This design was run with a modified .lib file in place of the original IHP SG13G2 PDK's. Gate delays, capacitances and power were changed (see the excerpt below), so these are not the results of the original IHP SG13G2. The PDK's .lef, .gds and wire RC files are unchanged.

**config.mk**
```make
export PLATFORM = ihp-sg13g2
export DESIGN_NAME = symbol_upsample_tx
export DESIGN_NICKNAME = d
export VERILOG_FILES = /design/src/rtl/tx_pkg.sv /design/src/rtl/sync_fifo_tx.sv /design/src/rtl/symbol_upsample_tx.sv
export SDC_FILE = /design/constraint.sdc
export NUM_CORES = 1
export LEC_CHECK = 0
export BUFFER_PORTS_ARGS = -buffer_cell sg13g2_buf_4
export CORE_MARGIN = 17
export CORE_UTILIZATION = 55
export DETAILED_ROUTE_END_ITERATION = 16
export LIB_FILES = /design/modified/sg13g2_stdcell_typ_1p20V_25C.lib
export PLACE_DENSITY = 0.79
export SLEW_MARGIN = 20
export SYNTH_ARGS = -nofsm -noshare
export SYNTH_HDL_FRONTEND = slang
export SYNTH_SLANG_ARGS = --single-unit
```
**constraint.sdc**
```tcl
create_clock -name clk -period 6.16 [get_ports clk]
set_input_delay 0 -clock clk [delete_from_list [all_inputs] [get_ports clk]]
set_output_delay 0 -clock clk [all_outputs]
set_load 0.02 [all_outputs]
```
**src/rtl/tx_pkg.sv**
```systemverilog
// Shared definitions for the symbol upsampler: FSM states, NCO width and
// tuning words for common sample-tick rates.
package tx_pkg;

    typedef enum logic [1:0] {
        IDLE  = 2'd0,
        PRIME = 2'd1,
        RUN   = 2'd2,
        DRAIN = 2'd3
    } tx_state_t;

    localparam int NCO_W = 32;

    // Tick period = 2^31 / FTW clocks.
    localparam logic [NCO_W-1:0] FTW_DIV1  = 32'h8000_0000;
    localparam logic [NCO_W-1:0] FTW_DIV2  = 32'h4000_0000;
    localparam logic [NCO_W-1:0] FTW_DIV4  = 32'h2000_0000;
    localparam logic [NCO_W-1:0] FTW_DIV8  = 32'h1000_0000;
    localparam logic [NCO_W-1:0] FTW_DIV16 = 32'h0800_0000;

endpackage

```
**src/rtl/sync_fifo_tx.sv**
```systemverilog
// Symbol FIFO with show-ahead read data. Push and pop may occur in the same
// cycle. A push when full or a pop when empty is ignored.
module sync_fifo_tx #(
    parameter int DATA_W = 16,
    parameter int DEPTH  = 16
) (
    input  logic                     clk,
    input  logic                     rst,
    input  logic                     push,
    input  logic [DATA_W-1:0]        push_data,
    input  logic                     pop,
    output logic [DATA_W-1:0]        pop_data,
    output logic                     full,
    output logic                     empty,
    output logic [$clog2(DEPTH):0]   level
);

    localparam int AW = $clog2(DEPTH);
    localparam logic [AW:0] FULL_LEVEL = (AW+1)'(DEPTH);

    logic [DATA_W-1:0] mem [DEPTH];
    logic [AW-1:0]     wr_ptr;
    logic [AW-1:0]     rd_ptr;
    logic              do_push;
    logic              do_pop;

    assign full     = (level == FULL_LEVEL);
    assign empty    = (level == '0);
    assign do_push  = push && !full;
    assign do_pop   = pop && !empty;
    assign pop_data = mem[rd_ptr];

    // Storage array; contents carry no reset.
    always_ff @(posedge clk) begin
        if (do_push) begin
            mem[wr_ptr] <= push_data;
        end
    end

    // Pointers and occupancy; pointers wrap naturally because DEPTH is a power of two.
    always_ff @(posedge clk or negedge rst) begin
        if (!rst) begin
            wr_ptr <= '0;
            rd_ptr <= '0;
            level  <= '0;
        end else begin
            if (do_push) wr_ptr <= wr_ptr + AW'(1);
            if (do_pop)  rd_ptr <= rd_ptr + AW'(1);
            level <= level + (AW+1)'(do_push) - (AW+1)'(do_pop);
        end
    end

endmodule

```
**src/rtl/symbol_upsample_tx.sv**
```systemverilog
// Transmit symbol upsampler: buffers symbols in a FIFO and emits each one as
// OSR samples (held or zero-stuffed) at ticks from a 32-bit NCO.
module symbol_upsample_tx
    import tx_pkg::*;
#(
    parameter int DATA_W      = 16,
    parameter int OSR         = 4,
    parameter int FIFO_DEPTH  = 16,
    parameter int PRIME_LEVEL = 4,
    parameter int ZERO_STUFF  = 0
) (
    input  logic                           clk,
    input  logic                           rst,
    input  logic [NCO_W-1:0]               i_sample_FTW,
    input  logic                           i_enable,
    input  logic [DATA_W-1:0]              i_sym_data,
    input  logic                           i_sym_valid,
    output logic                           o_sym_ready,
    output logic [DATA_W-1:0]              o_sample_data,
    output logic                           o_sample_valid,
    output logic                           o_sym_strobe,
    output logic                           o_underflow,
    input  logic                           i_clr_underflow,
    output logic [$clog2(FIFO_DEPTH):0]    o_fifo_level
);

    localparam int LVL_W = $clog2(FIFO_DEPTH) + 1;
    localparam int IDX_W = $clog2(OSR);
    localparam logic [IDX_W-1:0] IDX_LAST  = IDX_W'(OSR - 1);
    localparam logic [LVL_W-1:0] PRIME_LVL = LVL_W'(PRIME_LEVEL);

    tx_state_t         state;
    tx_state_t         state_nxt;
    logic [NCO_W-1:0]  phase;
    logic [IDX_W-1:0]  idx;
    logic [DATA_W-1:0] cur;
    logic [DATA_W-1:0] fifo_head;
    logic [DATA_W-1:0] sym_next;
    logic [DATA_W-1:0] sample_nxt;
    logic              tick;
    logic              fire;
    logic              first_tick;
    logic              at_first;
    logic              at_last;
    logic              full;
    logic              empty;
    logic              push;
    logic              pop;
    logic              underflow_set;

    // Ready only outside reset, so nothing is accepted while the FIFO is being cleared.
    assign o_sym_ready   = rst && !full;
    assign push          = i_sym_valid && o_sym_ready;

    assign tick          = phase[NCO_W-1];
    assign fire          = tick && ((state == RUN) || (state == DRAIN));
    assign at_first      = (idx == '0);
    assign at_last       = (idx == IDX_LAST);
    assign first_tick    = fire && (state == RUN) && at_first;
    assign pop           = first_tick && !empty;
    assign underflow_set = first_tick && empty;
    assign sym_next      = empty ? '0 : fifo_head;
    assign sample_nxt    = at_first ? sym_next : ((ZERO_STUFF != 0) ? '0 : cur);

    sync_fifo_tx #(
        .DATA_W (DATA_W),
        .DEPTH  (FIFO_DEPTH)
    ) u_fifo (
        .clk       (clk),
        .rst       (rst),
        .push      (push),
        .push_data (i_sym_data),
        .pop       (pop),
        .pop_data  (fifo_head),
        .full      (full),
        .empty     (empty),
        .level     (o_fifo_level)
    );

    // FSM state register.
    always_ff @(posedge clk or negedge rst) begin
        if (!rst) state <= IDLE;
        else      state <= state_nxt;
    end

    // Next-state logic; leaving RUN on the last sample skips DRAIN.
    always_comb begin
        state_nxt = state;
        case (state)
            IDLE:    if (i_enable) state_nxt = PRIME;
            PRIME: begin
                if (!i_enable)                        state_nxt = IDLE;
                else if (o_fifo_level >= PRIME_LVL)   state_nxt = RUN;
            end
            RUN:     if (tick && !i_enable) state_nxt = at_last ? IDLE : DRAIN;
            DRAIN:   if (tick && at_last)   state_nxt = IDLE;
            default: state_nxt = IDLE;
        endcase
    end

    // NCO accumulator: the tick bit is dropped before each add, held at zero in IDLE.
    always_ff @(posedge clk or negedge rst) begin
        if (!rst)               phase <= '0;
        else if (state == IDLE) phase <= '0;
        else                    phase <= {1'b0, phase[NCO_W-2:0]} + i_sample_FTW;
    end

    // Sample index within the current symbol; parked at 0 outside RUN/DRAIN.
    always_ff @(posedge clk or negedge rst) begin
        if (!rst)                                     idx <= '0;
        else if (fire)                                idx <= at_last ? '0 : idx + IDX_W'(1);
        else if (state != RUN && state != DRAIN)      idx <= '0;
    end

    // Current symbol register, loaded at index 0 (zero on underflow).
    always_ff @(posedge clk) begin
        if (first_tick) cur <= sym_next;
    end

    // Registered sample outputs, one clock after the tick; data cleared in IDLE.
    always_ff @(posedge clk or negedge rst) begin
        if (!rst) begin
            o_sample_valid <= 1'b0;
            o_sym_strobe   <= 1'b0;
            o_sample_data  <= '0;
        end else begin
            o_sample_valid <= fire;
            o_sym_strobe   <= fire && at_first;
            if (fire)               o_sample_data <= sample_nxt;
            else if (state == IDLE) o_sample_data <= '0;
        end
    end

    // Sticky underflow flag; a new underflow wins over a clear in the same cycle.
    always_ff @(posedge clk or negedge rst) begin
        if (!rst)                 o_underflow <= 1'b0;
        else if (underflow_set)   o_underflow <= 1'b1;
        else if (i_clr_underflow) o_underflow <= 1'b0;
    end

endmodule

```
**ihp-sg13g2_excerpts/config.mk**
```make
# Some lines of ihp-sg13g2/config.mk
# The design's config.mk overrides what is set with ?=.
export DONT_USE_CELLS += \
sg13g2_lgcp_1 \
sg13g2_sighold \
sg13g2_slgcp_1 \
sg13g2_dfrbp_2
export MIN_ROUTING_LAYER    ?= Metal2
export MAX_ROUTING_LAYER    ?= Metal5
```
**ihp-sg13g2_excerpts/tech.lef**
```lef
# Some lines of ihp-sg13g2/lef/sg13g2_tech.lef
LAYER Metal2
  TYPE ROUTING ;
  DIRECTION VERTICAL ;
  PITCH 0.48 ;
  WIDTH 0.20 ;
END Metal2
LAYER Metal3
  TYPE ROUTING ;
  DIRECTION HORIZONTAL ;
  PITCH 0.42 ;
  WIDTH 0.20 ;
END Metal3
LAYER Metal4
  TYPE ROUTING ;
  DIRECTION VERTICAL ;
  PITCH 0.48 ;
  WIDTH 0.20 ;
END Metal4
LAYER Metal5
  TYPE ROUTING ;
  DIRECTION HORIZONTAL ;
  PITCH 0.42 ;
  WIDTH 0.20 ;
END Metal5
# Some lines of ihp-sg13g2/lef/sg13g2_stdcell.lef
SITE CoreSite
  CLASS CORE ;
  SIZE 0.48 BY 3.78 ;
END CoreSite
```
**ihp-sg13g2_excerpts/setRC.tcl**
```tcl
# Some lines of ihp-sg13g2/setRC.tcl
# Resistance in kohm and capacitance in pF, per um of wire. Final timing uses extracted values instead.
set_layer_rc -layer Metal2 -resistance 2.53519E-03 -capacitance 1.69121E-04
set_layer_rc -layer Metal3 -resistance 1.54329E-03 -capacitance 1.82832E-04
set_layer_rc -layer Metal4 -resistance 6.31424E-04 -capacitance 1.66454E-04
set_layer_rc -layer Metal5 -resistance 6.84051E-04 -capacitance 8.57431E-05
set_wire_rc -signal -resistance 2.07259E-03 -capacitance 1.73072E-04
set_wire_rc -clock -resistance 2.48603E-03 -capacitance 1.44812E-04
```
**ihp-sg13g2_excerpts/modified/cells.lib**
```liberty
/* Modified .lib (not the original IHP SG13G2 values) */
/* An excerpt, not the whole library; the values are the modified ones that the flow read. Cells:
   for some kinds of gate, the type with the most total area after synthesis of run 1. Some cells of
   the worst setup path after synthesis of run 1 are included. Some of that path's arcs have their
   delay table, with only the index points near the path's slews and loads. Of an arc's conditions,
   only those that set its delay on the path are kept. The other tables are samples, cut to their
   first index points. Other cells, attributes and tables are omitted. */
/* /design/modified/sg13g2_stdcell_typ_1p20V_25C.lib (modified) */
library (sg13g2_stdcell_typ_1p20V_25C) {
  delay_model : table_lookup;
  capacitive_load_unit (1,pf);
  leakage_power_unit : "1pW";
  time_unit : "1ns";
  voltage_unit : "1V";
  input_threshold_pct_fall : 50;
  input_threshold_pct_rise : 50;
  nom_voltage : 1.2;
  output_threshold_pct_fall : 50;
  output_threshold_pct_rise : 50;
  slew_lower_threshold_pct_fall : 20;
  slew_lower_threshold_pct_rise : 20;
  slew_upper_threshold_pct_fall : 80;
  slew_upper_threshold_pct_rise : 80;
  power_lut_template (POWER_7x7ds1) {
    variable_1 : input_transition_time;
    variable_2 : total_output_net_capacitance;
  }
  lu_table_template (TIMING_DELAY_7x7ds1) {
    variable_1 : input_net_transition;
    variable_2 : total_output_net_capacitance;
  }
  power_lut_template (passive_POWER_7x1ds1) {
    variable_1 : input_transition_time;
  }
  cell (sg13g2_a221oi_1) {
    area : 14.5152;
    pin (Y) {
      direction : "output";
      function : "!((A1*A2)+(B1*B2)+C1)";
      max_capacitance : 0.3;
      timing () {
        related_pin : "A1";
        timing_sense : negative_unate;
        timing_type : combinational;
        when : "(A2 * B1 * !B2 * !C1)";
        cell_rise (TIMING_DELAY_7x7ds1) {
          index_1 ("0.0186, 0.0966, 0.174");
          index_2 ("0.001, 0.0234");
          values ( \
            "0.155913, 0.448731", \
            "0.1973, 0.493188", \
            "0.226024, 0.526699" \
          );
        }
      }
    }
    pin (A1) {
      direction : "input";
      capacitance : 0.00228424;
    }
    pin (A2) {
      direction : "input";
      capacitance : 0.0023119;
    }
    pin (B1) {
      direction : "input";
      capacitance : 0.00225189;
    }
    pin (B2) {
      direction : "input";
      capacitance : 0.00232585;
    }
    pin (C1) {
      direction : "input";
      capacitance : 0.00219904;
    }
  }
  cell (sg13g2_a22oi_1) {
    area : 10.8486;
    cell_leakage_power : 105.537;
    pin (Y) {
      direction : "output";
      function : "!((A1*A2)+(B1*B2))";
      max_capacitance : 0.3;
    }
    pin (A1) {
      direction : "input";
      capacitance : 0.00238978;
    }
    pin (A2) {
      direction : "input";
      capacitance : 0.00238368;
    }
    pin (B1) {
      direction : "input";
      capacitance : 0.00233916;
    }
    pin (B2) {
      direction : "input";
      capacitance : 0.00232185;
    }
  }
  cell (sg13g2_and2_1) {
    area : 9.072;
    cell_leakage_power : 143.114;
    pin (X) {
      direction : "output";
      function : "(A*B)";
      max_capacitance : 0.3;
      timing () {
        related_pin : "B";
        timing_sense : positive_unate;
        timing_type : combinational;
        cell_rise (TIMING_DELAY_7x7ds1) {
          index_1 ("0.0186, 0.0966");
          index_2 ("0.001, 0.0234");
          values ( \
            "0.0970842, 0.191399", \
            "0.139441, 0.234837" \
          );
        }
      }
    }
    pin (A) {
      direction : "input";
      capacitance : 0.00213575;
    }
    pin (B) {
      direction : "input";
      capacitance : 0.00213034;
    }
  }
  cell (sg13g2_buf_1) {
    area : 7.2576;
    cell_leakage_power : 107.007;
    pin (X) {
      direction : "output";
      function : "A";
      max_capacitance : 0.3;
    }
    pin (A) {
      direction : "input";
      capacitance : 0.00194652;
    }
  }
  cell (sg13g2_buf_2) {
    area : 9.072;
    pin (X) {
      direction : "output";
      function : "A";
      max_capacitance : 0.6;
      timing () {
        related_pin : "A";
        timing_sense : positive_unate;
        timing_type : combinational;
        cell_rise (TIMING_DELAY_7x7ds1) {
          index_1 ("0.0966, 0.174");
          index_2 ("0.001, 0.0468");
          values ( \
            "0.130912, 0.230612", \
            "0.164826, 0.266601" \
          );
        }
      }
    }
    pin (A) {
      direction : "input";
      capacitance : 0.00225256;
    }
  }
  cell (sg13g2_dfrbpq_1) {
    area : 48.9888;
    cell_leakage_power : 505.411;
    pin (Q) {
      direction : "output";
      function : "IQ";
      max_capacitance : 0.3;
      timing () {
        related_pin : "CLK";
        timing_sense : non_unate;
        timing_type : rising_edge;
        cell_rise (TIMING_DELAY_7x7ds1) {
          index_1 ("0.0186, 0.0966");
          index_2 ("0.001, 0.0234");
          values ( \
            "0.206332, 0.292454", \
            "0.255926, 0.342807" \
          );
        }
      }
    }
    pin (CLK) {
      direction : "input";
      capacitance : 0.00265889;
      internal_power () {
        rise_power (passive_POWER_7x1ds1) {
          index_1 ("0.0186, 0.0966");
          values ( \
            "0.0127038, 0.0122596" \
          );
        }
      }
    }
    pin (D) {
      direction : "input";
      capacitance : 0.00136284;
    }
    pin (RESET_B) {
      direction : "input";
      capacitance : 0.00488319;
    }
    ff (IQ,IQN) {
      clear : "RESET_B'";
      clocked_on : "CLK";
      next_state : "D";
    }
  }
  cell (sg13g2_inv_1) {
    area : 5.4432;
    cell_leakage_power : 55.4428;
    pin (Y) {
      direction : "output";
      function : "!(A)";
      max_capacitance : 0.3;
      timing () {
        related_pin : "A";
        timing_sense : negative_unate;
        timing_type : combinational;
        cell_rise (TIMING_DELAY_7x7ds1) {
          index_1 ("0.0186, 0.0966");
          index_2 ("0.001, 0.0234");
          values ( \
            "0.0252946, 0.104423", \
            "0.0489951, 0.156676" \
          );
        }
      }
    }
    pin (A) {
      direction : "input";
      capacitance : 0.0029248;
    }
  }
  cell (sg13g2_mux2_1) {
    area : 18.144;
    cell_leakage_power : 317.777;
    pin (X) {
      direction : "output";
      function : "(!S*A0)+(S*A1)";
      max_capacitance : 0.3;
      timing () {
        related_pin : "S";
        timing_sense : negative_unate;
        timing_type : combinational;
        when : "(A0 * !A1)";
        cell_fall (TIMING_DELAY_7x7ds1) {
          index_1 ("0.0966, 0.174, 0.3294");
          index_2 ("0.001, 0.0234");
          values ( \
            "0.20811, 0.287976", \
            "0.233852, 0.313575", \
            "0.270776, 0.350613" \
          );
        }
      }
      internal_power () {
        related_pin : "S";
        rise_power (POWER_7x7ds1) {
          index_1 ("0.0186, 0.0966");
          index_2 ("0.001, 0.0234, 0.039");
          values ( \
            "0.00816909, 0.00851163, 0.00853638", \
            "0.00808689, 0.00841206, 0.00846462" \
          );
        }
      }
    }
    pin (A0) {
      direction : "input";
      capacitance : 0.00308641;
    }
    pin (A1) {
      direction : "input";
      capacitance : 0.00320192;
    }
    pin (S) {
      direction : "input";
      capacitance : 0.00560584;
    }
  }
  cell (sg13g2_nand2_1) {
    area : 7.2576;
    cell_leakage_power : 99.1196;
    pin (Y) {
      direction : "output";
      function : "!(A*B)";
      max_capacitance : 0.3;
    }
    pin (A) {
      direction : "input";
      capacitance : 0.00308795;
    }
    pin (B) {
      direction : "input";
      capacitance : 0.00318659;
    }
  }
  cell (sg13g2_nand3_1) {
    area : 9.072;
    pin (Y) {
      direction : "output";
      function : "!(A*B*C)";
      max_capacitance : 0.3;
      timing () {
        related_pin : "B";
        timing_sense : negative_unate;
        timing_type : combinational;
        cell_fall (TIMING_DELAY_7x7ds1) {
          index_1 ("0.0966, 0.174");
          index_2 ("0.001, 0.0234, 0.039");
          values ( \
            "0.0816799, 0.229757, 0.326031", \
            "0.09933, 0.262249, 0.360204" \
          );
        }
      }
    }
    pin (A) {
      direction : "input";
      capacitance : 0.00308135;
    }
    pin (B) {
      direction : "input";
      capacitance : 0.00322015;
    }
    pin (C) {
      direction : "input";
      capacitance : 0.00318771;
    }
  }
  cell (sg13g2_nor2_1) {
    area : 7.2576;
    cell_leakage_power : 103.654;
    pin (Y) {
      direction : "output";
      function : "!(A+B)";
      max_capacitance : 0.3;
      timing () {
        related_pin : "A";
        timing_sense : negative_unate;
        timing_type : combinational;
        cell_rise (TIMING_DELAY_7x7ds1) {
          index_1 ("0.0186, 0.0966");
          index_2 ("0.001, 0.0234, 0.039");
          values ( \
            "0.04027, 0.166, 0.252188", \
            "0.0629862, 0.195878, 0.282356" \
          );
        }
      }
    }
    pin (A) {
      direction : "input";
      capacitance : 0.00294946;
    }
    pin (B) {
      direction : "input";
      capacitance : 0.00283149;
    }
  }
  cell (sg13g2_o21ai_1) {
    area : 9.072;
    cell_leakage_power : 132.972;
    pin (Y) {
      direction : "output";
      function : "!((A1+A2)*B1)";
      max_capacitance : 0.3;
      timing () {
        related_pin : "A1";
        timing_sense : negative_unate;
        timing_type : combinational;
        cell_fall (TIMING_DELAY_7x7ds1) {
          index_1 ("0.0186, 0.0966");
          index_2 ("0.001, 0.0234");
          values ( \
            "0.0583918, 0.178144", \
            "0.0922474, 0.222459" \
          );
        }
      }
    }
    pin (A1) {
      direction : "input";
      capacitance : 0.00273096;
    }
    pin (A2) {
      direction : "input";
      capacitance : 0.00270589;
    }
    pin (B1) {
      direction : "input";
      capacitance : 0.0025998;
    }
  }
  cell (sg13g2_or2_1) {
    area : 9.072;
    cell_leakage_power : 105.703;
    pin (X) {
      direction : "output";
      function : "(A+B)";
      max_capacitance : 0.3;
      timing () {
        related_pin : "A";
        timing_sense : positive_unate;
        timing_type : combinational;
        cell_rise (TIMING_DELAY_7x7ds1) {
          index_1 ("0.0186, 0.0966");
          index_2 ("0.001, 0.0234, 0.039");
          values ( \
            "0.0755314, 0.163937, 0.222137", \
            "0.125331, 0.214438, 0.272709" \
          );
        }
      }
    }
    pin (A) {
      direction : "input";
      capacitance : 0.00190094;
    }
    pin (B) {
      direction : "input";
      capacitance : 0.00176878;
    }
  }
  cell (sg13g2_tiehi) {
    area : 7.2576;
    cell_leakage_power : 44.1302;
    pin (L_HI) {
      direction : "output";
      function : "1";
    }
  }
  cell (sg13g2_xnor2_1) {
    area : 14.5152;
    cell_leakage_power : 118.808;
    pin (Y) {
      direction : "output";
      function : "!(A^B)";
      max_capacitance : 0.3;
      timing () {
        related_pin : "A";
        timing_sense : non_unate;
        timing_type : combinational;
        cell_rise (TIMING_DELAY_7x7ds1) {
          index_1 ("0.0186, 0.0966, 0.174");
          index_2 ("0.001, 0.0234");
          values ( \
            "0.0734347, 0.25166", \
            "0.110616, 0.295087", \
            "0.133714, 0.332595" \
          );
        }
      }
      internal_power () {
        related_pin : "B";
        rise_power (POWER_7x7ds1) {
          index_1 ("0.0186, 0.0966, 0.174");
          index_2 ("0.001, 0.0234, 0.039");
          values ( \
            "0.0108183, 0.0107734, 0.0105279", \
            "0.0103598, 0.0105742, 0.0105221", \
            "0.0103673, 0.0105931, 0.0105183" \
          );
        }
      }
    }
    pin (A) {
      direction : "input";
      capacitance : 0.00584666;
    }
    pin (B) {
      direction : "input";
      capacitance : 0.00529184;
    }
  }
}
```
(results with the modified .lib)
### Word-level counts from Yosys, hierarchy flattened

Memories as Yosys holds them, arrays and structs flattened.
Cells that the tools add are included.

| word-level totals | value |
|---|---|
| output and inout port bits | 25 |
| memory bits (writable) | 256 |
| input port bits | 53 |
| bits in registers | 84 |
| memories kept | 1 |
| word-level logic and storage cells | 73 |

| cells by class | value |
|---|---|
| add/sub/neg operators | 6 |
| mux-type cells | 19 |
| reduce and logical (&&, ||, !) cells | 24 |
| equal/unequal tests | 11 |
| magnitude comparators | 1 |

Memory list:

| memory | depth | bits a word | rd ports | clocked after memory_dff | wr ports | line | source |
|---|---|---|---|---|---|---|---|
| u_fifo.mem | 16 | 16 | 1 | 0 | 1 | sync_fifo_tx.sv:21 | `logic [DATA_W-1:0] mem [DEPTH];` |

Operators with widths:

| operator | count |
|---|---|
| 2-to-1 mux 16 bit | 4 |
| adder 31 x 32 -> 32 bit | 1 |
| 2-to-1 mux 32 bit | 1 |
| 2-to-1 mux 2 bit | 9 |
| logical AND 1 bit | 13 |
| adder 4 x 1 -> 4 bit (second input constant) | 2 |
| case mux 2 bit (4 select lines) | 1 |
| equality test 2 bit (second input constant) | 3 |
| inequality test 2 bit (second input constant) | 3 |
| nonzero test 2 bit | 3 |
| adder 5 x 1 -> 5 bit | 1 |
| equality test 5 bit (second input constant) | 1 |
| >= comparator 5 x 3 -> 1 bit (second input constant) | 1 |
| zero test 5 bit | 1 |
| subtractor 5 x 1 -> 5 bit | 1 |
| zero test 2 bit | 2 |
| 2-to-1 mux 1 bit | 4 |
| inequality test 2 x 1 -> 1 bit (second input constant) | 2 |
| AND reduction 4 bit | 1 |
| zero test 1 bit | 3 |
| inequality test 3 bit (second input constant) | 1 |
| adder 2 x 1 -> 2 bit (second input constant) | 1 |
| equality test 2 x 1 -> 1 bit (second input constant) | 1 |
| logical OR 1 bit | 1 |

### Longest topological paths before layout

Gate-level depths: netlist of run 1.

| logic depth | value |
|---|---|
| word-level depth | 8 |
| depth in mapped cells | 15 |
| gate-level depth less buffers | 11 |

### Modules after synthesis

Synthesis of run 1 repeated with hierarchy kept, for this count alone.

| second synthesis, totals | value |
|---|---|
| cells, all modules | 1364 |
| area total of the unflattened synthesis | 30964.5 um2 |

By module, submodules not included:

| module | times used | seq. area each (um2) | cells an instance | area each (um2) |
|---|---|---|---|---|
| sync_fifo_tx | 1 | 13178.0 | 853 | 23163.4 |
| symbol_upsample_tx | 1 | 3478.2 | 511 | 7801.1 |

### Least setup slack after synthesis of run 1

No wires, ideal clock.

| timing | value |
|---|---|
| path kind | register -> register |
| start point | register phase[4] |
| end point | register phase[31] |
| period minus slack after synthesis | 2.680 ns |
| data required time | 5.996 ns |
| setup slack | 3.480 ns |
| data arrival time | 2.516 ns |
| path buffers | 4 |
| cell stages (with the launch flop) | 16 |
| library setup time | 0.164 ns |
| cells stage by stage | dfrbpq_1 -> buf_8 -> o21ai_1 -> a221oi_1 -> buf_2 -> and2_1 -> a221oi_1 -> buf_4 -> a221oi_1 -> buf_4 -> a21oi_1 -> o21ai_1 -> nand3_1 -> and2_2 -> a221oi_1 -> mux2_1 |

| on the way | value |
|---|---|
| cells in the longest elaborated chain, start to end | 2 |

Ends and longest elaborated chain:

| element | line | source |
|---|---|---|
| start, declared | symbol_upsample_tx.sv:34 | `logic [NCO_W-1:0] phase;` |
| start signal, assigned | symbol_upsample_tx.sv:105 | `else phase <= {1'b0, phase[NCO_W-2:0]} + i_sample_FTW;` |
| adder 31 x 32 -> 32 bit | symbol_upsample_tx.sv:105 |  |
| 2-to-1 mux 32 bit | symbol_upsample_tx.sv:104 | `else if (state == IDLE) phase <= '0;` |

No other way between the ends.
A chain may end at the register's enable or synchronous reset.

### Worst setup path in the final report of run 1

Ends and elaborated chain as after synthesis.

### The excerpt's cells in the synthesized netlist of run 1

Cells by type:

| cell | count | area of all instances (um2) |
|---|---|---|
| dfrbpq_1 | 340 | 16656.2 |
| mux2_1 | 259 | 4699.3 |
| xnor2_1 | 57 | 827.4 |
| buf_1 | 105 | 762.0 |
| nor2_1 | 78 | 566.1 |
| nand2_1 | 57 | 413.7 |
| a22oi_1 | 36 | 390.5 |
| buf_2 | 32 | 290.3 |
| o21ai_1 | 26 | 235.9 |
| inv_1 | 34 | 185.1 |
| a221oi_1 | 12 | 174.2 |
| and2_1 | 17 | 154.2 |
| nand3_1 | 17 | 154.2 |
| or2_1 | 14 | 127.0 |
| tiehi | 1 | 7.3 |
| types not in the excerpt (20) | 207 | 4541.4 |
| total | 1292 | 30184.8 |

### Worst setup path after synthesis of run 1, arc by arc

No wires, ideal clock.

| start of the path | value |
|---|---|
| path kind | register -> register |
| clock arrival at the launching flip-flop | 0.0000 ns |

Arc by arc:

| cell | arc | edges | input transition (ns) | fanout | load (pF) | arc delay (ns) | output arrival (ns) |
|---|---|---|---|---|---|---|---|
| dfrbpq_1 | CLK to Q | rise to rise | 0.0000 | 1 | 0.0075 | 0.2194 | 0.2194 |
| buf_8 | A to X | rise to rise | 0.0555 | 5 | 0.0159 | 0.1115 | 0.3309 |
| o21ai_1 | A1 to Y | rise to fall | 0.0326 | 1 | 0.0023 | 0.0714 | 0.4023 |
| a221oi_1 | B2 to Y | fall to rise | 0.0447 | 1 | 0.0023 | 0.1876 | 0.5900 |
| buf_2 | A to X | rise to rise | 0.1456 | 4 | 0.0112 | 0.1748 | 0.7648 |
| and2_1 | B to X | rise to rise | 0.0558 | 1 | 0.0024 | 0.1231 | 0.8879 |
| a221oi_1 | B2 to Y | rise to fall | 0.0360 | 1 | 0.0030 | 0.0955 | 0.9835 |
| buf_4 | A to X | fall to fall | 0.1076 | 5 | 0.0166 | 0.1602 | 1.1437 |
| a221oi_1 | A1 to Y | fall to rise | 0.0431 | 1 | 0.0033 | 0.1993 | 1.3430 |
| buf_4 | A to X | rise to rise | 0.1637 | 7 | 0.0195 | 0.2155 | 1.5585 |
| a21oi_1 | A1 to Y | rise to fall | 0.0604 | 1 | 0.0027 | 0.0914 | 1.6499 |
| o21ai_1 | A1 to Y | fall to rise | 0.0638 | 2 | 0.0065 | 0.1540 | 1.8038 |
| nand3_1 | B to Y | rise to fall | 0.1322 | 1 | 0.0021 | 0.0974 | 1.9012 |
| and2_2 | B to X | fall to fall | 0.0581 | 2 | 0.0081 | 0.1434 | 2.0446 |
| a221oi_1 | B2 to Y | fall to rise | 0.0405 | 1 | 0.0057 | 0.2293 | 2.2738 |
| mux2_1 | S to X | rise to fall | 0.2050 | 1 | 0.0014 | 0.2425 | 2.5164 |

| end of the path | value |
|---|---|
| data arrival time | 2.5164 ns |
| data required time | 5.9961 ns |
| setup slack | 3.4798 ns |

(results with the modified .lib)
==> flow_metrics.py, run 1 <==
metrics = {
    "clocking": {
        "cts_made_buffers": 52,
        "cts.sinks": 340,
        "cts_setup_buffers": 0,
        "cts_tree": "done",
        "clock-root-buffer": "buf_8",
        "htree_levels": 3,
        "cts.reportedPaths.clkPinSlew_ns": 0.04,
        "clkLatencyLatePin_ns": 0.46,
        "clockBufferDepth": 3,
    },
    "timing": {
        "fmax_mhz": 250.0,
        "setup_viol": 0,
        "hold_violations": 0,
        "slew_violations": 0,
        "fin_crit_sh_pct": 64.94,
        "rsz0062_at_grt": "false",
        "tightest_slew_ns": 0.8913,
        "min_period_ns": 4.000,
        "fin_tns_setup_ns": 0,
        "drv_fanout": 0,
        "fin_skew_ns": 0.01307,
        "slew_headroom_pct": 64.45,
    },
    "place": {
        "placed_area_mm2": 0.03295,
        "io_buffers": 77,
        "gp_congestion": 0.4643,
        "dpl.hpwl_mm": 37.55,
    },
    "floorplanning": {
        "chipHeight_um": 268.3,
        "io_pins": 78,
        "fp-row-count": 61,
        "taps": 0,
        "initial_core_util_pct": 56.00,
        "fp.coreArea_mm2": 0.05390,
        "die_x_um": 268.3,
        "dieArea_mm2": 0.07197,
    },
    "setup_path": {
        "path_common_cell": "a221oi_1",
        "critPathMaxFanout": 7,
        "cp_slowest_stage_delay_ns": 0.68,
        "cp.arrival_ns": 4.30,
        "crit_type": "flip-flop to flip-flop",
        "required_ns": 6.46,
        "cp_top_family": "compound AO/OA/AOI/OAI gates",
        "crit_chain": "o21ai_1, a221oi_1, and2_1, a221oi_1, a221oi_1, a21oi_1, o21ai_1, nand3_1, and2_2, a221oi_1, mux2_1, dlygate4sd3_1",
        "crit_slowest_cell": "a221oi_1",
        "crit_path_end_kind": "flip-flop",
        "worstSetupStartpointType": "flip-flop",
        "timing.critical_path.buf_inv": 1,
    },
    "power": {
        "seq_power_share_pct": 52.0,
        "irDropWorstVdd_v": 0.005108,
        "p_total_mw": 10.29,
        "p_leak_nw": 1178,
        "power_frac_comb_pct": 23.2,
        "p_int_mw": 8.383,
        "switching_share_pct": 18.50,
        "switchingPower_mw": 1.904,
        "p_per_area_mw_per_mm2": 283.5,
        "clkPwrFrac_pct": 24.8,
    },
    "final_layout": {
        "final_net_count": 1779,
        "antenna_cells": 0,
        "final_core_util_pct": 67.32,
        "final_layout_size_suffix_gt1_share_pct": 8.208,
        "syn_to_final_growth_pct": 20.20,
        "design_area_mm2": 0.03628,
    },
    "synth": {
        "ys.warnings.count": 1,
        "ys_ff_latch": 340,
        "synth_cells": 1292,
        "synth_comb_area_leader": "multiplexers",
        "syn_avg_cell_area_um2": 23.36,
        "netlist-cell-type-count": 35,
        "synth-seq-area-share_pct": 55.18,
        "synthFlopType": "dfrbpq_1",
        "syn-cell-area_mm2": 0.03019,
        "synthMuxAreaShare_pct": 25.67,
        "synth-compound-area-share_pct": 4.305,
        "synth_xor_xnor_area_share_pct": 3.462,
        "yosys.area_share.simple_pct": 6.834,
    },
    "hold_path": {
        "min_path_type": "primary input to flip-flop",
    },
    "job": {
        "drv_cap": 0,
    },
    "outcome": {
        "outcome": "finished, final reports clean",
    },
    "routing": {
        "vias": 10409,
        "routed_wl_mm": 49.89,
        "ant_nets": 0,
        "drtPass1Iterations": 4,
        "viasPerCell": 6.017,
        "drc_errors": 0,
        "wire_per_inst_um": 28.84,
        "drt-initial-drc-count": 426,
    },
    "global_routing": {
        "gr-total-overflow": 0,
        "grt_max_degree": 9,
        "grt_pass1_wl_mm": 78.31,
        "grt_pass1_vias": 11246,
        "grt_usage_pct": 9.032,
        "antenna_found_initial": 0,
    },
}
-- tightest hold or removal path: stages --
cell and delay (ns):
buf_4 0.10, a221oi_1 0.18, inv_1 0.06, a21oi_1 0.10
xnor2_1 0.13, nor2_1 0.03
-- final timing paths --
check,from,endpoint,slack (ns),depth (start not counted)
worst max-delay path,phase[4],phase[31],2.16,12
worst max register to register,phase[4],phase[31],2.16,12
worst min-delay path,i_sample_FTW[20],phase[21],0.19,6
max in group asynchronous,rst,u_fifo.rd_ptr[0],4.67,5
worst min register to register,u_fifo.mem[6][10],u_fifo.mem[6][10],0.42,1
min in group asynchronous,rst,phase[1],0.39,2
-- power groups by stage --
stage | clock, mW | sequential, mW | combinational (mW)
floorplan | 0 | 5.25 | 1.86
global route | 2.64 | 5.43 | 2.58
detailed placement | 0 | 5.40 | 2.27
finish | 2.55 | 5.35 | 2.38
CTS | 2.56 | 5.36 | 2.39
global placement | 0 | 5.37 | 2.22
-- cell usage in the layout (no fill, tap or decap), types with 19 or more instances in the layout --
master,n
a21oi_1,25
a22oi_1,36
buf_1,119
buf_16,48
buf_4,77
dfrbpq_1,340
dlygate4sd3_1,57
inv_1,34
mux2_1,259
mux4_1,80
nand2_1,57
nor2_1,78
nor3_1,19
o21ai_1,26
tiehi,272
xnor2_1,57
-- per-stage QoR --
step,cells,hold slack [ns],worst slack [ns]
finish,1730,0.1862,2.160
global route,1730,0.2070,1.750
CTS,1730,0.1391,2.236
detailed placement,1615,0.2621,2.796
global placement,1615,0.2621,2.846
floorplan,1563,0.1281,3.480
-- repair_timing --
action,CTS,global route
hold buffers,57,0
endpoints found under the hold margin,95,0
endpoints found under the setup margin,0,0
resized for setup,0,0
-- final cells by class --
class / count / area [um^2]
Tie cell: 272 / 1974
Fill cell: 2301 / 17620
Inverter: 34 / 185.1
Clock buffer: 57 / 2390
Clock inverter: 1 / 10.89
Sequential cell: 340 / 16660
Timing Repair Buffer: 253 / 2912
Multi-Input combinational cell: 773 / 12160
-- flip-flops by register name (all words and copies together) (netlist names) --
name            flops
cur                16
idx                 2
o_sample_data      16
o_sample_valid      1
o_sym_strobe        1
o_underflow         1
phase              32
state               2
u_fifo.level        5
u_fifo.mem        256
u_fifo.rd_ptr       4
u_fifo.wr_ptr       4
-- per-layer routing --
metal   track usage, %  vias up  routed length [um]
Metal5               0        -                   0
Metal4               0        0                 744
Metal3           14.73      110               22570
Metal2           22.16     4769               26580
Metal1               -     5530                   -
-- synthesized netlist by cell type (2+ instances only) --
library cell	instances	share of area [%]
buf_8	3	0.23
or3_1	3	0.13
nand3_1	17	0.51
xor2_1	15	0.72
buf_2	32	0.96
nand2_1	57	1.4
nor4_2	2	0.14
nand4_1	4	0.14
a221oi_1	12	0.58
nor4_1	4	0.14
and2_1	17	0.51
dfrbpq_1	340	55
and3_1	7	0.29
nor3_1	19	0.57
xnor2_1	57	2.7
mux4_1	80	10
mux2_1	259	16
nand2b_1	5	0.15
inv_1	34	0.61
nor2_1	78	1.9
o21ai_1	26	0.78
nand3b_1	4	0.17
buf_1	105	2.5
a21oi_1	25	0.75
a21oi_2	3	0.14
or4_1	2	0.096
nor2b_1	6	0.18
a21o_1	18	0.76
buf_4	4	0.19
a22oi_1	36	1.3
or2_1	14	0.42
-- kinds of logic after synthesis --
kind of cell / Yosys count
XOR/XNOR: 72
multiplexers: 339
flip-flops: 340
AND/OR/NAND/NOR: 242
buffers and inverters: 178
other: 1
AO/OA/AOI/OAI: 120
Power figures use the tool's default switching activity.
==> run 2: changes to the inputs <==
Clock period 6.16 ns to 3.8 ns, I/O delays scaled along.
(results with the modified .lib)
==> run 2 against run 1 <==
  * Critical endpoint unchanged
  * Highest routed layer unchanged
  * Die area unchanged
  * Worst hold slack got worse by 0.16 ns
  * Sequential share of layout area about the same
  * Clock skew about the same
  * Largest power group unchanged
==> flow_metrics.py, run 2 (synthesis gave the netlist of run 1 again) <==
metrics = {
    "power": {
        "p_int_mw": 13.63,
        "switchingPower_mw": 3.116,
        "irDropWorstVdd_v": 0.006165,
        "p_leak_nw": 1174,
        "seq_power_share_pct": 51.9,
        "p_per_area_mw_per_mm2": 461.5,
        "p_total_mw": 16.75,
        "switching_share_pct": 18.61,
        "power_frac_comb_pct": 23.4,
        "clkPwrFrac_pct": 24.7,
    },
    "timing": {
        "drv_fanout": 0,
        "slew_violations": 0,
        "fin_skew_ns": 0.01273,
        "fmax_mhz": 290.5,
        "tightest_slew_ns": 0.8227,
        "whs_ns": 0.02844,
        "rsz0062_at_grt": "false",
        "slew_headroom_pct": 67.19,
        "fin_tns_setup_ns": 0,
        "hold_violations": 0,
        "worst_slack_ns": 0.3581,
        "fin_crit_sh_pct": 90.58,
        "setup_viol": 0,
        "min_period_ns": 3.442,
    },
    "final_layout": {
        "final_net_count": 1779,
        "layout_common_cells": "dfrbpq_1 (340), tiehi (272), mux2_1 (259), buf_1 (112), mux4_1 (80)",
        "layout.cells.non_filler": 1730,
        "syn_to_final_growth_pct": 20.20,
        "final_core_util_pct": 67.31,
        "final_layout_size_suffix_gt1_share_pct": 8.728,
        "antenna_cells": 0,
        "layout_commonest_cell": "dfrbpq_1",
        "reg_top3": "u_fifo.mem: 256 flops, phase: 32 flops",
        "largest_reg_flops": 256,
        "largest_register": "u_fifo.mem",
        "design_area_mm2": 0.03628,
    },
    "clocking": {
        "cts.sinks": 340,
        "clock-root-buffer": "buf_8",
        "cts_resized": 0,
        "htree_levels": 3,
        "cts.reportedPaths.clkPinSlew_ns": 0.04,
        "clkLatencyLatePin_ns": 0.47,
        "cts_made_buffers": 52,
        "clockBufferDepth": 3,
        "cts_tree": "done",
    },
    "setup_path": {
        "critPathMaxFanout": 5,
        "crit_path_end_kind": "flip-flop",
        "required_ns": 4.10,
        "crit_type": "flip-flop to flip-flop",
        "worstSetupStartpointType": "flip-flop",
        "cp.arrival_ns": 3.74,
    },
    "global_routing": {
        "gr-total-overflow": 0,
        "grt_max_degree": 9,
        "grt_pass1_vias": 11094,
        "antenna_found_initial": 0,
        "grt_pass1_wl_mm": 78.62,
        "grt_usage_pct": 9.142,
    },
    "place": {
        "dpl.hpwl_mm": 38.07,
        "place_ws_ns": 0.5800,
        "placed_cells": 1615,
        "placed_area_mm2": 0.03297,
        "io_buffers": 77,
        "gp_congestion": 0.4632,
    },
    "floorplanning": {
        "chipHeight_um": 268.3,
        "initial_core_util_pct": 56.00,
        "fp-row-count": 61,
        "taps": 0,
        "io_pins": 78,
        "die_x_um": 268.3,
        "dieArea_mm2": 0.07197,
        "fp.coreArea_mm2": 0.05390,
    },
    "routing": {
        "viasPerCell": 6.022,
        "drtPass1Iterations": 5,
        "drt-initial-drc-count": 442,
        "ant_nets": 0,
        "wire_per_inst_um": 29.24,
        "drc_errors": 0,
        "vias": 10418,
        "routed_wl_mm": 50.58,
    },
    "hold_path": {
        "min_path_type": "primary input to flip-flop",
    },
    "job": {
        "drv_cap": 0,
    },
    "outcome": {
        "outcome": "finished, final reports clean",
    },
}
-- run 2: cell types whose count changed in the layout (fill, tap and decap cells not counted) --
cell	change
buf_1	-7
buf_2	+9
dlygate4sd3_1	-2
-- run 2: power groups by stage --
| stage | Sequential [mW] | Clock (mW) | Combinational (mW) |
|---|---|---|---|
| floorplan | 8.51 | 0 | 3.02 |
| global placement | 8.70 | 0 | 3.58 |
| detailed placement | 8.76 | 0 | 3.68 |
| CTS | 8.70 | 4.15 | 3.91 |
| global route | 8.82 | 4.28 | 4.22 |
| finish | 8.70 | 4.13 | 3.92 |
-- run 2: cell type report --
type | instances | area [um^2]
fill | 2319 | 17620
clock buffer | 57 | 2390
clock inverter | 1 | 10.89
sequential | 340 | 16660
tie | 272 | 1974
inverter | 34 | 185.1
multi-input combinational | 773 | 12160
timing repair buffer | 253 | 2910
-- run 2: critical path, cell delays in order (launching register included) --
cell	delay [ns]
dfrbpq_1	0.29
o21ai_1	0.11
a221oi_1	0.37
and2_1	0.23
a221oi_1	0.17
a221oi_1	0.28
buf_2	0.22
a21oi_1	0.11
o21ai_1	0.19
nand3_1	0.11
and2_2	0.16
a221oi_1	0.24
mux2_1	0.25
dlygate4sd3_1	0.53
-- run 2: per-layer routing --
layer	GRT usage [%]	vias up	wire length, um
Metal1	-	5527	-
Metal4	0.02385	0	790
Metal2	23.38	4725	28000
Metal5	0	-	0
Metal3	14.13	166	21790
-- run 2: timing repair --
item	in CTS	in global routing
hold buffers	55	0
endpoints found under the setup margin	0	4
hold endpoints to repair	94	0
setup buffers	0	2
-- run 2: path summary, 6_finish.rpt --
check	start	to	slack, ns	cells past startpoint
hold / removal	i_sample_FTW[8]	phase[8]	0.03	4
setup reg to reg	phase[4]	phase[31]	0.36	13
min in group asynchronous	rst	phase[6]	0.36	2
setup / recovery	phase[4]	phase[31]	0.36	13
hold reg to reg	u_fifo.wr_ptr[2]	u_fifo.wr_ptr[2]	0.41	1
max in group asynchronous	rst	u_fifo.wr_ptr[3]	2.17	5
